## config.mk

```make
export PLATFORM = asap7
export DESIGN_NAME = bot_velocity_sync_scheduler
export DESIGN_NICKNAME = d
export VERILOG_FILES = /design/src/rtl/bot_velocity_sync_scheduler.sv
export SDC_FILE = /design/constraint.sdc
export NUM_CORES = 1
export LEC_CHECK = 0
export BUFFER_PORTS_ARGS = -buffer_cell BUFx2_ASAP7_75t_R
export CORE_ASPECT_RATIO = 1.25
export CORE_MARGIN = 1
export CORE_UTILIZATION = 40
export CORNER = WC
export DETAILED_ROUTE_END_ITERATION = 7
export PLACE_DENSITY = 0.66
export SETUP_SLACK_MARGIN = 50.0
export SLEW_MARGIN = 20
export SYNTH_ARGS = -nofsm -noshare
export SYNTH_HDL_FRONTEND = slang
export SYNTH_SLANG_ARGS = --single-unit
```

## constraint.sdc

```tcl
# times in ps, capacitances in fF
create_clock -name clk -period 1191 [get_ports clk]
set_input_delay 238.2 -clock clk [delete_from_list [all_inputs] [get_ports clk]]
set_output_delay 238.2 -clock clk [all_outputs]
set_load 1 [all_outputs]
```

## src/rtl/bot_velocity_sync_scheduler.sv

```systemverilog
// bot_velocity_sync_scheduler
//
// Purpose: every PERIOD cycles, snapshot the bots' reflection requests and
// serve them one at a time, round-robin, on one shared write-back channel.
// Serving a bot negates its stored (vx, vy) with saturation, presents the new
// pair on the write-back channel, then pulses that bot's ack for one cycle.
// Software loads the per-bot velocity register file through the cfg port,
// which only accepts writes while the scheduler is idle.
//
// Ports:
//   clk, rst        clock; asynchronous active-high reset
//   req[N_BOTS]     level reflection request per bot, sampled once per tick
//   ack[N_BOTS]     one-cycle pulse: bot i velocity has been updated
//   cfg_we/idx/vx/vy  velocity load strobe, target bot and values
//   cfg_ready       high while idle; cfg_we is ignored otherwise
//   wr_valid/ready  write-back handshake
//   wr_idx/vx/vy    write-back payload (bot index, negated velocity)
//   busy            scheduler is not idle
//   overrun_cnt     saturating count of ticks dropped while busy
//   dbg_state       current FSM state, for observation only
//
// Write-back handshake: the payload is held stable while wr_valid=1, and
// wr_valid stays high until a cycle in which wr_ready=1; the transfer happens
// on that rising edge. wr_ready seen while wr_valid=0 has no effect.
module bot_velocity_sync_scheduler #(
  parameter int N_BOTS = 3,
  parameter int VW     = 16,
  parameter int PERIOD = 300,
  parameter int IW     = 2
) (
  input  logic              clk,
  input  logic              rst,
  input  logic [N_BOTS-1:0] req,
  output logic [N_BOTS-1:0] ack,
  input  logic              cfg_we,
  input  logic [IW-1:0]     cfg_idx,
  input  logic [VW-1:0]     cfg_vx,
  input  logic [VW-1:0]     cfg_vy,
  output logic              cfg_ready,
  output logic              wr_valid,
  input  logic              wr_ready,
  output logic [IW-1:0]     wr_idx,
  output logic [VW-1:0]     wr_vx,
  output logic [VW-1:0]     wr_vy,
  output logic              busy,
  output logic [7:0]        overrun_cnt,
  output logic [2:0]        dbg_state
);

  localparam int CW = $clog2(PERIOD);
  localparam logic [CW-1:0]     CNT_LAST = CW'(PERIOD - 1);
  localparam logic [CW-1:0]     CNT_ONE  = CW'(1);
  localparam logic [IW:0]       NB_W     = (IW + 1)'(N_BOTS);
  localparam logic [IW-1:0]     IDX_LAST = IW'(N_BOTS - 1);
  localparam logic [IW-1:0]     IDX_ONE  = IW'(1);
  localparam logic [N_BOTS-1:0] ONE_N    = N_BOTS'(1);
  localparam logic [VW-1:0]     V_MIN    = {1'b1, {(VW-1){1'b0}}};
  localparam logic [VW-1:0]     V_MAX    = {1'b0, {(VW-1){1'b1}}};
  localparam logic [VW-1:0]     V_ONE    = VW'(1);

  typedef enum logic [2:0] {
    S_IDLE  = 3'd0,
    S_SCAN  = 3'd1,
    S_ARB   = 3'd2,
    S_UPD   = 3'd3,
    S_WRITE = 3'd4,
    S_ACK   = 3'd5
  } state_t;

  state_t            state_q, state_d;
  logic [CW-1:0]     cnt_q;
  logic [IW-1:0]     ptr_q;
  logic [IW-1:0]     sel_q;
  logic [N_BOTS-1:0] pend_q;
  logic [VW-1:0]     vx_q [N_BOTS];
  logic [VW-1:0]     vy_q [N_BOTS];
  logic [IW-1:0]     wr_idx_q;
  logic [VW-1:0]     wr_vx_q;
  logic [VW-1:0]     wr_vy_q;
  logic [7:0]        ovr_q;

  logic              tick;
  logic              cfg_hit;
  logic [N_BOTS-1:0] sel_oh;
  logic [VW-1:0]     nvx;
  logic [VW-1:0]     nvy;
  logic              arb_found;
  logic [IW-1:0]     arb_sel;
  logic [IW:0]       arb_pos;

  // Negating the most negative value would overflow; clamp it to the
  // most positive value instead.
  function automatic logic [VW-1:0] sat_neg(input logic [VW-1:0] x);
    if (x == V_MIN) begin
      return V_MAX;
    end
    return (~x) + V_ONE;
  endfunction

  assign tick    = (cnt_q == CNT_LAST);
  assign cfg_hit = cfg_we && (state_q == S_IDLE) && ({1'b0, cfg_idx} < NB_W);
  assign sel_oh  = ONE_N << sel_q;
  assign nvx     = sat_neg(vx_q[sel_q]);
  assign nvy     = sat_neg(vy_q[sel_q]);

  // Round-robin pick: first pending bit at ptr, ptr+1, ... wrapping at N_BOTS.
  always_comb begin
    arb_found = 1'b0;
    arb_sel   = '0;
    arb_pos   = '0;
    for (int k = 0; k < N_BOTS; k++) begin
      arb_pos = {1'b0, ptr_q} + (IW + 1)'(k);
      if (arb_pos >= NB_W) begin
        arb_pos = arb_pos - NB_W;
      end
      if (!arb_found && pend_q[arb_pos[IW-1:0]]) begin
        arb_found = 1'b1;
        arb_sel   = arb_pos[IW-1:0];
      end
    end
  end

  // FSM state register.
  always_ff @(posedge clk or posedge rst) begin
    if (rst) begin
      state_q <= S_IDLE;
    end else begin
      state_q <= state_d;
    end
  end

  // FSM next state and state-decoded outputs.
  always_comb begin
    state_d   = state_q;
    ack       = '0;
    wr_valid  = 1'b0;
    busy      = 1'b1;
    cfg_ready = 1'b0;
    unique case (state_q)
      S_IDLE: begin
        busy      = 1'b0;
        cfg_ready = 1'b1;
        if (tick) state_d = S_SCAN;
      end
      S_SCAN:  state_d = (req == '0) ? S_IDLE : S_ARB;
      S_ARB:   state_d = S_UPD;
      S_UPD:   state_d = S_WRITE;
      S_WRITE: begin
        wr_valid = 1'b1;
        if (wr_ready) state_d = S_ACK;
      end
      S_ACK: begin
        ack     = sel_oh;
        state_d = ((pend_q & ~sel_oh) != '0) ? S_ARB : S_IDLE;
      end
      default: state_d = S_IDLE;
    endcase
  end

  // Period counter, overrun counter and datapath registers.
  always_ff @(posedge clk or posedge rst) begin
    if (rst) begin
      cnt_q    <= '0;
      ptr_q    <= '0;
      sel_q    <= '0;
      pend_q   <= '0;
      wr_idx_q <= '0;
      wr_vx_q  <= '0;
      wr_vy_q  <= '0;
      ovr_q    <= '0;
      for (int i = 0; i < N_BOTS; i++) begin
        vx_q[i] <= '0;
        vy_q[i] <= '0;
      end
    end else begin
      cnt_q <= tick ? '0 : cnt_q + CNT_ONE;
      // A tick that arrives while a batch is still running is lost.
      if (tick && (state_q != S_IDLE) && (ovr_q != 8'hFF)) begin
        ovr_q <= ovr_q + 8'd1;
      end
      case (state_q)
        S_IDLE: begin
          if (cfg_hit) begin
            vx_q[cfg_idx] <= cfg_vx;
            vy_q[cfg_idx] <= cfg_vy;
          end
        end
        S_SCAN: pend_q <= req;
        S_ARB:  sel_q  <= arb_sel;
        S_UPD: begin
          vx_q[sel_q] <= nvx;
          vy_q[sel_q] <= nvy;
          // The payload is captured here so it stays frozen through WRITE.
          wr_idx_q <= sel_q;
          wr_vx_q  <= nvx;
          wr_vy_q  <= nvy;
        end
        S_ACK: begin
          pend_q <= pend_q & ~sel_oh;
          ptr_q  <= (sel_q == IDX_LAST) ? '0 : sel_q + IDX_ONE;
        end
        default: ;
      endcase
    end
  end

  assign wr_idx      = wr_idx_q;
  assign wr_vx       = wr_vx_q;
  assign wr_vy       = wr_vy_q;
  assign overrun_cnt = ovr_q;
  assign dbg_state   = state_q;

endmodule

```

## Word level (Yosys, flattened, before mapping)

Cells that the tools add are included.

| word-level totals | value |
|---|---|
| memory bits (read-only) | 0 |
| input bits | 41 |
| logic and storage cells | 124 |
| register bits after elaboration | 157 |
| latch bits | 0 |
| bits in writable memories | 0 |
| output and inout port bits | 51 |
| memories kept | 0 |

| operators by class | value |
|---|---|
| equality and inequality tests | 13 |
| add/subtract/negate cells | 10 |
| muxes and demuxes | 50 |
| divide/modulo/power cells | 0 |
| reductions and logical operators | 18 |
| magnitude comparators | 11 |
| $mul | 0 |
| shift-type cells | 1 |
| bitwise operators | 6 |

Operator list:

| cell | number |
|---|---|
| 48-bit bitwise mux | 4 |
| 48-bit one-hot mux with 2 select lines | 2 |
| 16-bit 2-to-1 mux | 10 |
| 48-bit 2-to-1 mux | 2 |
| 16-bit binary-select mux with 2-bit select | 2 |
| 16-bit demux with 2-bit select | 2 |
| 16-bit by 1-bit adder with 16-bit output, second input constant | 2 |
| 16-bit equality test, second input constant | 2 |
| 16-bit inverter | 2 |
| 2-bit 2-to-1 mux | 9 |
| 3-bit one-hot mux with 6 select lines | 1 |
| 1-bit 2-to-1 mux | 10 |
| 9-bit by 1-bit adder with 9-bit output, second input constant | 1 |
| 9-bit equality test, second input constant | 1 |
| 2-bit by 3-bit less-than comparator with 1-bit output, second input constant | 3 |
| 3-bit 2-to-1 mux | 3 |
| 9-bit 2-to-1 mux | 1 |
| 8-bit by 1-bit adder with 8-bit output, second input constant | 1 |
| 1-bit logical AND | 8 |
| 8-bit inequality test, second input constant | 1 |
| 1-bit binary-select mux with 2-bit select | 3 |
| 3-bit by 2-bit equality test with 1-bit output, second input constant | 2 |
| 3-bit equality test, second input constant | 2 |
| 3-bit by 2-bit >= comparator with 1-bit output, second input constant | 2 |
| other kinds (21) | 33 |

## Depth between registers and ports, before layout

Gate-level depths: netlist of the first run.

| logic depth | value |
|---|---|
| depth after elaboration | 11 |
| gate-level depth with buffers | 11 |
| depth with buffers taken out | 7 |

## Worst setup path before layout of the first run

OpenSTA, ideal clock, no wires.

| path | value |
|---|---|
| path type | reg-to-output |
| start point | register sel_q[0] |
| end point | output port ack[1] |
| data required time | 952.8 ps |
| stages on the path, launching flop included | 6 |
| path buffers | 2 |
| arrival time | 378.4 ps |
| setup slack | 574.4 ps |
| path through | DFFASRHQNx1 > INVx1 > AND2x2 > BUFx2 > BUFx2 > AND2x2 |

| on the way | value |
|---|---|
| word-level cells in the longest chain between the ends | 2 |

Ends and longest elaborated chain:

| element | RTL line | source |
|---|---|---|
| start: declaration | 73 | `logic [IW-1:0] sel_q;` |
| start signal: assignment | 189 | `S_ARB: sel_q <= arb_sel;` |
| 1-bit by 2-bit left shift with 3-bit output | 102 | `assign sel_oh = ONE_N << sel_q;` |
| 3-bit 2-to-1 mux | 139 | `unique case (state_q)` |
| end: declaration | 34 | `output logic [N_BOTS-1:0] ack,` |

No other way between the ends.

## Worst setup path in the final report of the first run

| path | value |
|---|---|
| start point | register state_q[2], in the netlist dbg_state[2] |
| end point | register vx_q[27] in the netlist's numbering |

| on the way | value |
|---|---|
| word-level cells in the longest chain between the ends | 5 |
| elaborated cells on any way between the ends | 8 |
| those cells by class | 2 x eq/ne; 1 x mux; 5 x reduce/logical |

Ends and longest elaborated chain:

| element | RTL line | source |
|---|---|---|
| start: declaration | 70 | `state_t state_q, state_d;` |
| start signal: assignment | 128 | `state_q <= state_d;` |
| 3-bit logical NOT | 101, 181 |  |
| 1-bit logical AND (2 in series) | 101 | `assign cfg_hit = cfg_we && (state_q == S_IDLE) && ({1'b0, cfg_idx} < NB_W);` |
| 2-bit inequality test (no line) | n/a |  |
| 2-bit AND reduction (no line) | n/a |  |
| end signal: indexed assignment | 184 | `vx_q[cfg_idx] <= cfg_vx;` |
| end signal: indexed assignment | 191 | `vx_q[sel_q] <= nvx;` |
| end: declaration | 75 | `logic [VW-1:0] vx_q [N_BOTS];` |

Several ways; a longest one is shown, not always the timed one.
A chain may end at the register's enable or synchronous reset.

==> flow_metrics.env, run 1 <==
export IMPL_grt_max_degree=63
export IMPL_cts_htree_levels=4
export IMPL_status="finished clean"
export IMPL_r2r_cells=9
export IMPL_yosysUniqueCellTypes=37
export IMPL_yosysWarnings=1
export IMPL_ys_seq_area_share_pct=43.8
export IMPL_critPathRequiredTime_ps=1285
export IMPL_hold_depth=1
export IMPL_finalSetupViolCount=0
export IMPL_vias=10300
export IMPL_skew_ps=9.45
export IMPL_power_per_cell_area_mw_per_mm2=1990
export IMPL_clkTransAtPathRegs_ps=25
export IMPL_die_x_um=18.5
export IMPL_syn_cell_area_um2=136
export IMPL_clk_path_buf_depth=2
export IMPL_ir_worst_vdd_uv=757
export IMPL_worst_pin_slew_ps=244
export IMPL_routed_wl_um=3270
export IMPL_synth_ff_type="DFFASRHQNx1"
export IMPL_rows=76
export IMPL_die_y_um=22.6
export IMPL_synthToLayoutAreaGrowth_pct=14.7
export IMPL_cts_tree="built"
export IMPL_fin_tns_setup_ps=0
export IMPL_avgRoutedWirePerCell_um=2.41
export IMPL_clockRootBuffer="BUFx4"
export IMPL_period_needed_ps=841
export IMPL_rsz0062_at_grt="no"
export IMPL_critPathArrivalTime_ps=935
export IMPL_initial_utilization_pct=40.3
export IMPL_p_leak_uw=1.57
export IMPL_crit_fanout=23
export IMPL_finalHoldViolations=0
export IMPL_syn_area_per_cell_um2=0.139
export IMPL_grt_pass1_wl_um=4970
export IMPL_grt_pass1_vias=9100
export IMPL_fin_total_pwr_uw=309
export IMPL_grt_use_total_pct=9.37
export IMPL_numCtsBuffers=17
export IMPL_criticalPathCategory="reg2reg"
export IMPL_async_reset_ff_share_pct=100
export IMPL_cts_setup_buffers=0
export IMPL_critPathLaunch="dbg_state[2]"
export IMPL_max_cap_viol_count=0
export IMPL_core_area_um2=337
export IMPL_gr_total_overflow=0
export IMPL_max_freq_mhz=1190
export IMPL_drt_antenna_violating_nets=0
export IMPL_drt_m2_wl_um=1140
export IMPL_synth_seq_cells=157
export IMPL_gp_congestion=0.575
export IMPL_wl_m3_um=1690
export IMPL_cp_end_kind="register"
export IMPL_drc=0
export IMPL_dieArea_um2=418
export IMPL_nets=1231
export IMPL_drt_iter0_drc=301
export IMPL_finalCritPeriodShare_pct=70.6
export IMPL_drive_above_1_share_pct=24.7
export IMPL_dp_hpwl_um=2250
export IMPL_cts_sinks=157
export IMPL_diodes=0
export IMPL_wl_m4_um=373
export IMPL_synthCells=977
export IMPL_cts_resized=0
export IMPL_hold_buffers=0
export IMPL_min_path_type="reg2reg"
export IMPL_relSlewSlack_pct=23.6
export IMPL_place_port_buffers=91
export IMPL_startpoint_type="register"
export IMPL_viasPerCell=7.62
export IMPL_reg2reg_from="dbg_state[2]"
export IMPL_hold_path_startpoint="wr_vx[4]"
export IMPL_clk_latency_ps=128
export IMPL_slew_viol_final=0
export IMPL_drt_first_pass_iters=4
export IMPL_io_pins=92
[layer usage]
metal	GRT usage, %	up-vias	part of all wire [%]
M2	21.3	5831	35
M3	19.9	725	52
M7	0	-	0
M4	2.56	67	11
M6	0	0	0
M1	-	3690	-
M5	1.73	0	1.7
[cell type report]
cell class / instances / area, um^2
flip-flops and latches: 157 / 59.5
clock buffers: 22 / 4.33
well taps: 152 / 4.43
tie cells: 157 / 6.87
multi-input cells: 599 / 63.7
repair buffers: 115 / 9.52
clock inverters: 9 / 1.11
inverters: 143 / 6.30
fillers: 1704 / 181
[cell usage in the layout, fill, tap and decap left out, types with 2 or more instances in the layout]
master	instances
INVx4	3
OR4x1	19
AND2x2	36
OA21x2	29
BUFx3	3
BUFx2	101
XOR2x2	3
AO221x1	49
NAND2x1	59
INVx6	2
XNOR2x2	14
OAI22x1	4
NOR3x1	7
AND5x1	3
AND3x1	63
AO31x2	2
OR5x1	7
TIEHIx1	157
AO32x1	28
AND4x1	5
AO21x1	81
OA31x2	4
AOI22x1	12
BUFx5	2
OAI21x1	22
AO221x2	4
OR2x2	20
AOI21x1	23
AO22x1	7
BUFx16f	2
DFFASRHQNx1	157
BUFx10	21
OR3x1	24
NOR2x1	36
INVx5	3
INVx1	142
BUFx4f	4
BUFx8	2
OA211x2	34
[stage by stage]
stage | setup slack, ps | hold WS, ps | std cells | area, um^2 | utilization [%]
2_1_floorplan | 201 | 79.4 | 1133 | 143 | -
3_3_place_gp | 265 | 83.6 | 1313 | 149 | 44.1
3_5_place_dp | 287 | 85.0 | 1317 | 149 | 44.2
4_1_cts | 277 | 84.3 | 1348 | 154 | 45.9
5_1_grt | 338 | 87.6 | 1354 | 156 | 46.3
6_report | 350 | 83.6 | 1354 | 156 | 46.3
[path summary, 6_finish.rpt]
kind | endpoint | slack (ps)
worst max-delay path | vx_q[27] | 350
worst min-delay path | wr_vx[4] | 84
worst max register to register | vx_q[27] | 350
worst min register to register | wr_vx[4] | 84
max in group asynchronous | vx_q[41] | 839
min in group asynchronous | wr_vy[5] | 120
[flip-flops by register name, indices dropped and copies added (netlist names)]
signal and flops:
cnt_q 9, dbg_state 3, overrun_cnt 8, pend_q 3
ptr_q 2, sel_q 2, vx_q 48, vy_q 48
wr_idx 2, wr_vx 16, wr_vy 16
[worst max-delay path, stage by stage, from the launching register on]
cell and delay, ps:
DFFASRHQNx1 138, INVx1 74, OR3x1 84, AND3x1 39, BUFx2 72, AND2x2 86
NOR2x1 115, BUFx2 109, AO32x1 59, AO21x1 25
[power by group]
part	internal, uW	total (uW)	switching (uW)
Combinational	39.5	90.7	50.1
Clock	62.6	113	50.1
Sequential	100	106	5.70
[Yosys cell counts, types with 2 or more instances]
cell           n  area [um^2]
AO221x2        4        0.642
AND4x1         5        0.510
OR3x1         24         2.10
XNOR2x2       14         2.25
AOI21x1       23         2.68
NOR2x1        36         3.15
AO21x1        82         7.17
XOR2x2         3        0.481
BUFx6f         5        0.729
OR2x2         20         1.75
AO22x1         7        0.919
AND5x1         3        0.350
DFFASRHQNx1  157         59.5
OR4x1         19         1.94
OAI22x1        4        0.583
BUFx3          6        0.525
BUFx2         64         4.67
OA21x2        29         2.96
AND3x1        63         5.51
AO31x2         2        0.467
OR5x1          7        0.816
INVx1        143         6.25
OAI21x1       22         2.57
AOI22x1       12         1.75
AO221x1       49         7.14
OA211x2       34         3.97
AO32x1        28         3.27
NAND2x1       59         5.16
OA31x2         4        0.875
AND2x2        36         3.15
NOR3x1         7         1.12
[cells by family after synthesis]
group	share of synthesized area [%]
AO/OA/AOI/OAI	26.0
XOR/XNOR	2.01
buffers and inverters	9.24
flip-flops	43.8
other	0.0322
AND/OR/NAND/NOR	18.9
Power figures use the tool's default switching activity.
==> run 2, diff against run 1 <==
PLACE_DENSITY = 0.68   (was 0.66)
clock period = 740 ps   (was 1191 ps; I/O delays follow)
==> run 2 against run 1 <==
- fmax rose by 25%
- combinational power increased by 61%
- final cell count up 1.2%
- first-iteration DRC count is 11% higher
- largest cell class unchanged
- highest routed layer is now M6
==> flow_metrics.env, run 2 (synthesized netlist as in run 1, its figures left out) <==
export IMPL_status="finished clean"
export IMPL_dp_hpwl_um=2330
export IMPL_max_freq_mhz=1480
export IMPL_clk_latency_ps=129
export IMPL_critPathArrivalTime_ps=790
export IMPL_rows=76
export IMPL_max_cap_viol_count=0
export IMPL_skew_ps=8.78
export IMPL_viasPerCell=7.55
export IMPL_clk_path_buf_depth=2
export IMPL_cts_sinks=157
export IMPL_gp_congestion=0.573
export IMPL_cp_end_kind="register"
export IMPL_hold_buffers=0
export IMPL_drt_antenna_violating_nets=0
export IMPL_place_port_buffers=91
export IMPL_synthToLayoutAreaGrowth_pct=15.0
export IMPL_cts_htree_levels=4
export IMPL_ir_worst_vdd_uv=1470
export IMPL_io_pins=92
export IMPL_finalSetupViolCount=0
export IMPL_routed_wl_um=3290
export IMPL_whs_ps=54.1
export IMPL_cts_tree="built"
export IMPL_power_per_cell_area_mw_per_mm2=3130
export IMPL_grt_max_degree=68
export IMPL_clkTransAtPathRegs_ps=27
export IMPL_grt_pass1_vias=9194
export IMPL_avgRoutedWirePerCell_um=2.40
export IMPL_startpoint_type="register"
export IMPL_largestRegisters="vx_q (48), vy_q (48)"
export IMPL_die_y_um=22.6
export IMPL_slew_viol_final=0
export IMPL_fin_tns_setup_ps=0
export IMPL_p_leak_uw=1.57
export IMPL_vias=10300
export IMPL_clockRootBuffer="BUFx4"
export IMPL_crit_fanout=21
export IMPL_drt_first_pass_iters=4
export IMPL_drc=0
export IMPL_criticalPathCategory="reg2reg"
export IMPL_relSlewSlack_pct=35.9
export IMPL_layout_common_cells="DFFASRHQNx1 (157), TIEHIx1 (157), INVx1 (142), BUFx2 (124), AO21x1 (81)"
export IMPL_initial_utilization_pct=40.3
export IMPL_min_path_type="in2reg"
export IMPL_finalHoldViolations=0
export IMPL_regToRegSetupSlack_ps=66
export IMPL_period_needed_ps=674
export IMPL_numCtsBuffers=17
export IMPL_worst_pin_slew_ps=205
export IMPL_core_area_um2=337
export IMPL_diodes=0
export IMPL_grt_use_total_pct=9.56
export IMPL_finalCritPeriodShare_pct=91.1
export IMPL_nets=1246
export IMPL_drt_iter0_drc=335
export IMPL_grt_pass1_wl_um=5060
export IMPL_drive_above_1_share_pct=25.8
export IMPL_rsz0062_at_grt="no"
export IMPL_critPathRequiredTime_ps=856
export IMPL_cts_setup_buffers=0
export IMPL_die_x_um=18.5
export IMPL_dieArea_um2=418
export IMPL_gr_total_overflow=0
==> run 2: worst paths after layout <==
kind | end | start | cells past startpoint
worst max-delay path | vy_q[44] | sel_q[1] | 10
worst min-delay path | pend_q[2] | req[2] | 2
worst max register to register | vy_q[44] | sel_q[1] | 10
worst min register to register | vx_q[16] | vx_q[16] | 1
max in group asynchronous | wr_idx[1] | rst | 3
min in group asynchronous | wr_vy[11] | rst | 2
==> run 2: metal layers <==
metal | track usage, % | wire length (um)
M2 | 22.0 | 1200
M3 | 19.5 | 1640
M4 | 2.70 | 368
M5 | 2.56 | 80
M6 | 0 | 3
M7 | 0 | 0
==> run 2: area by class of cell <==
class | instances | area [um^2]
fill | 1781 | 181
timing repair buffer | 130 | 9.90
clock inverter | 13 | 1.74
sequential | 157 | 59.5
tie | 157 | 6.87
tap | 152 | 4.43
multi-input combinational | 599 | 63.7
inverter | 143 | 6.33
clock buffer | 19 | 3.62
==> run 2: metrics by stage <==
stage | power, uW | instance area, um^2 | utilization, % | setup slack [ps] | cells
floorplan | 297 | 143 | - | 134 | 1133
global placement | 316 | 151 | 44.8 | 86.4 | 1338
detailed placement | 317 | 151 | 44.8 | 77.6 | 1338
CTS | 489 | 156 | 46.3 | 69.2 | 1370
global route | 505 | 156 | 46.4 | 50.4 | 1370
finish | 489 | 156 | 46.4 | 65.8 | 1370
==> run 2: critical path: stages, from the launching register on <==
cell and delay [ps]:
DFFASRHQNx1 98, BUFx6f 42, BUFx5 55, NAND2x1 20, OA211x2 57, OR4x1 65, OR5x1 99, BUFx2 68
OR5x1 67, OA21x2 37, AO221x1 45
==> run 2: timing repair <==
| action | in CTS | in global routing |
|---|---|---|
| gates resized for setup | 0 | 1 |
| endpoints found under the setup margin | 0 | 1 |
| hold endpoints to repair | 0 | 0 |
==> run 2: where the power goes <==
| group | switching, uW | internal, uW |
|---|---|---|
| clock network | 85.0 | 87.9 |
| logic | 80.6 | 63.8 |
| registers | 9.42 | 161 |
| total | 175 | 313 |
==> run 3, diff against run 2 <==
CELL_PAD_IN_SITES_DETAIL_PLACEMENT = 0   (was not set)
CELL_PAD_IN_SITES_GLOBAL_PLACEMENT = 1   (was not set)
PLACE_DENSITY = 0.8   (was 0.68)
SLEW_MARGIN = 0   (was 20)
==> run 3 against run 2 <==
- register-to-register slack gained 8 ps
- sequential power barely moved
- setup slack better by 8.0 ps
- first-iteration DRC count fell by 3.9%
- global-route usage increased by 0.092 points
- largest cell class unchanged
- flip-flop and latch count did not move
- critical path type unchanged
==> flow_metrics.env, run 3 (synthesized netlist as in run 1, its figures left out) <==
export IMPL_status="finished clean"
export IMPL_nets=1244
export IMPL_r2r_cells=10
export IMPL_ir_worst_vdd_uv=1390
export IMPL_switching_share_pct=34.8
export IMPL_cts_htree_levels=4
export IMPL_synthToLayoutAreaGrowth_pct=14.5
export IMPL_rows=76
export IMPL_criticalPathCategory="reg2reg"
export IMPL_numCtsBuffers=17
export IMPL_fill_cells=1839
export IMPL_vias=10400
export IMPL_drc=0
export IMPL_place_inst=1335
export IMPL_skew_ps=10.2
export IMPL_cp_end_kind="register"
export IMPL_grt_pass1_wl_um=5080
export IMPL_routed_wl_um=3340
export IMPL_io_pins=92
export IMPL_grt_pass1_vias=9268
export IMPL_design_area_um2=156
export IMPL_cts_tree="built"
export IMPL_viasPerCell=7.59
export IMPL_worst_pin_slew_ps=258
export IMPL_startpoint_type="register"
export IMPL_clkTransAtPathRegs_ps=24
export IMPL_drt_antenna_violating_nets=0
export IMPL_critPathRequiredTime_ps=856
export IMPL_period_needed_ps=666
export IMPL_cts_sinks=157
export IMPL_intPower_uw=316
export IMPL_pwr_share_clk_pct=35.3
export IMPL_clockRootBuffer="BUFx4"
export IMPL_layout_common_cells="DFFASRHQNx1 (157), TIEHIx1 (157), INVx1 (142), BUFx2 (118), AO21x1 (81)"
export IMPL_core_area_um2=337
export IMPL_critPathArrivalTime_ps=783
export IMPL_diodes=0
export IMPL_place_area_um2=150
export IMPL_critPathLaunch="sel_q[1]"
export IMPL_dp_hpwl_um=2320
export IMPL_drt_first_pass_iters=4
export IMPL_gp_congestion=0.597
export IMPL_p_comb_share_pct=29.8
export IMPL_fin_tns_setup_ps=0
export IMPL_p_sw_uw=170
export IMPL_min_path_type="in2async"
export IMPL_avgRoutedWirePerCell_um=2.44
export IMPL_rsz0062_at_grt="no"
export IMPL_slew_viol_final=0
export IMPL_clk_path_buf_depth=2
export IMPL_utilization_pct=46.2
export IMPL_die_x_um=18.5
export IMPL_worstSetupEndpoint="vy_q[11]"
export IMPL_drt_iter0_drc=322
export IMPL_initial_utilization_pct=40.3
export IMPL_whs_ps=54.1
export IMPL_power_per_cell_area_mw_per_mm2=3130
export IMPL_clk_latency_ps=131
export IMPL_largestRegisters="vx_q (48), vy_q (48)"
export IMPL_pwr_share_seq_pct=35.0
export IMPL_fin_cells=1367
export IMPL_crit_fanout=25
export IMPL_max_freq_mhz=1500
export IMPL_dieArea_um2=418
export IMPL_max_cap_viol_count=0
export IMPL_grt_max_degree=77
export IMPL_grt_use_total_pct=9.65
export IMPL_reg2reg_from="sel_q[1]"
export IMPL_drive_above_1_share_pct=25.6
export IMPL_finalHoldViolations=0
export IMPL_gr_total_overflow=0
export IMPL_rr_endpoint="vy_q[11]"
export IMPL_finalSetupViolCount=0
export IMPL_p_leak_uw=1.57
export IMPL_die_y_um=22.6
export IMPL_regToRegSetupSlack_ps=74
export IMPL_relSlewSlack_pct=19.4
export IMPL_place_port_buffers=91
export IMPL_finalCritPeriodShare_pct=90.0
run 3: cell type report:
type	count	area, um^2	area share, %
Clock buffer	20	3.89	2.50
Clock inverter	11	1.05	0.675
Inverter	143	6.33	4.07
Multi-Input combinational cell	599	63.7	41.0
Sequential cell	157	59.5	38.3
Tap cell	152	4.43	2.85
Tie cell	157	6.87	4.41
Timing Repair Buffer	128	9.74	6.26
run 3: worst min-delay path by stage:
| stage | startpoint | endpoint | slack (ps) | cells after the start |
|---|---|---|---|---|
| final | rst | wr_vy[7] | 54 | 2 |
| after CTS | req[2] | pend_q[2] | 50 | 2 |
| after global placement | cnt_q[0] | cnt_q[0] | 84 | 0 |
| after floorplan | cnt_q[0] | cnt_q[0] | 79 | 0 |
| after global routing | req[2] | pend_q[2] | 44 | 2 |
| after detailed placement | vx_q[16] | vx_q[16] | 84 | 1 |
run 3: metrics by stage:
step	power, uW	setup slack [ps]
2_1_floorplan	297	134
3_3_place_gp	316	49.3
3_5_place_dp	317	41.4
4_1_cts	489	66.9
5_1_grt	504	51.5
6_report	488	73.8
run 3: critical path: stages, from the launching register on:
cell	delay, ps
DFFASRHQNx1	96
BUFx6f	39
BUFx5	56
NAND2x1	21
OA211x2	56
OR4x1	67
OR3x1	100
BUFx2	69
OR4x1	58
AND2x2	40
AO221x1	45
run 3: metal layers:
layer / track usage (%) / wire, um
M2: 21.4 / 1170
M3: 20.5 / 1720
M4: 3.14 / 386
M5: 1.90 / 57
M6: 0 / 0
M7: 0 / 0
run 3: what timing repair did:
item | in CTS | in global routing
setup buffers | 1 | 0
resized for setup | 1 | 1
endpoints found under the hold margin | 0 | 0
hold buffers | 0 | 0
setup endpoints to repair | 15 | 3
run 3: power by group through the flow:
stage          clock network, uW  registers [uW]  logic (uW)
2_1_floorplan                  0             173         124
3_3_place_gp                   0             174         143
3_5_place_dp                   0             173         144
4_1_cts                      174             171         144
5_1_grt                      181             171         152
6_report                     172             171         145
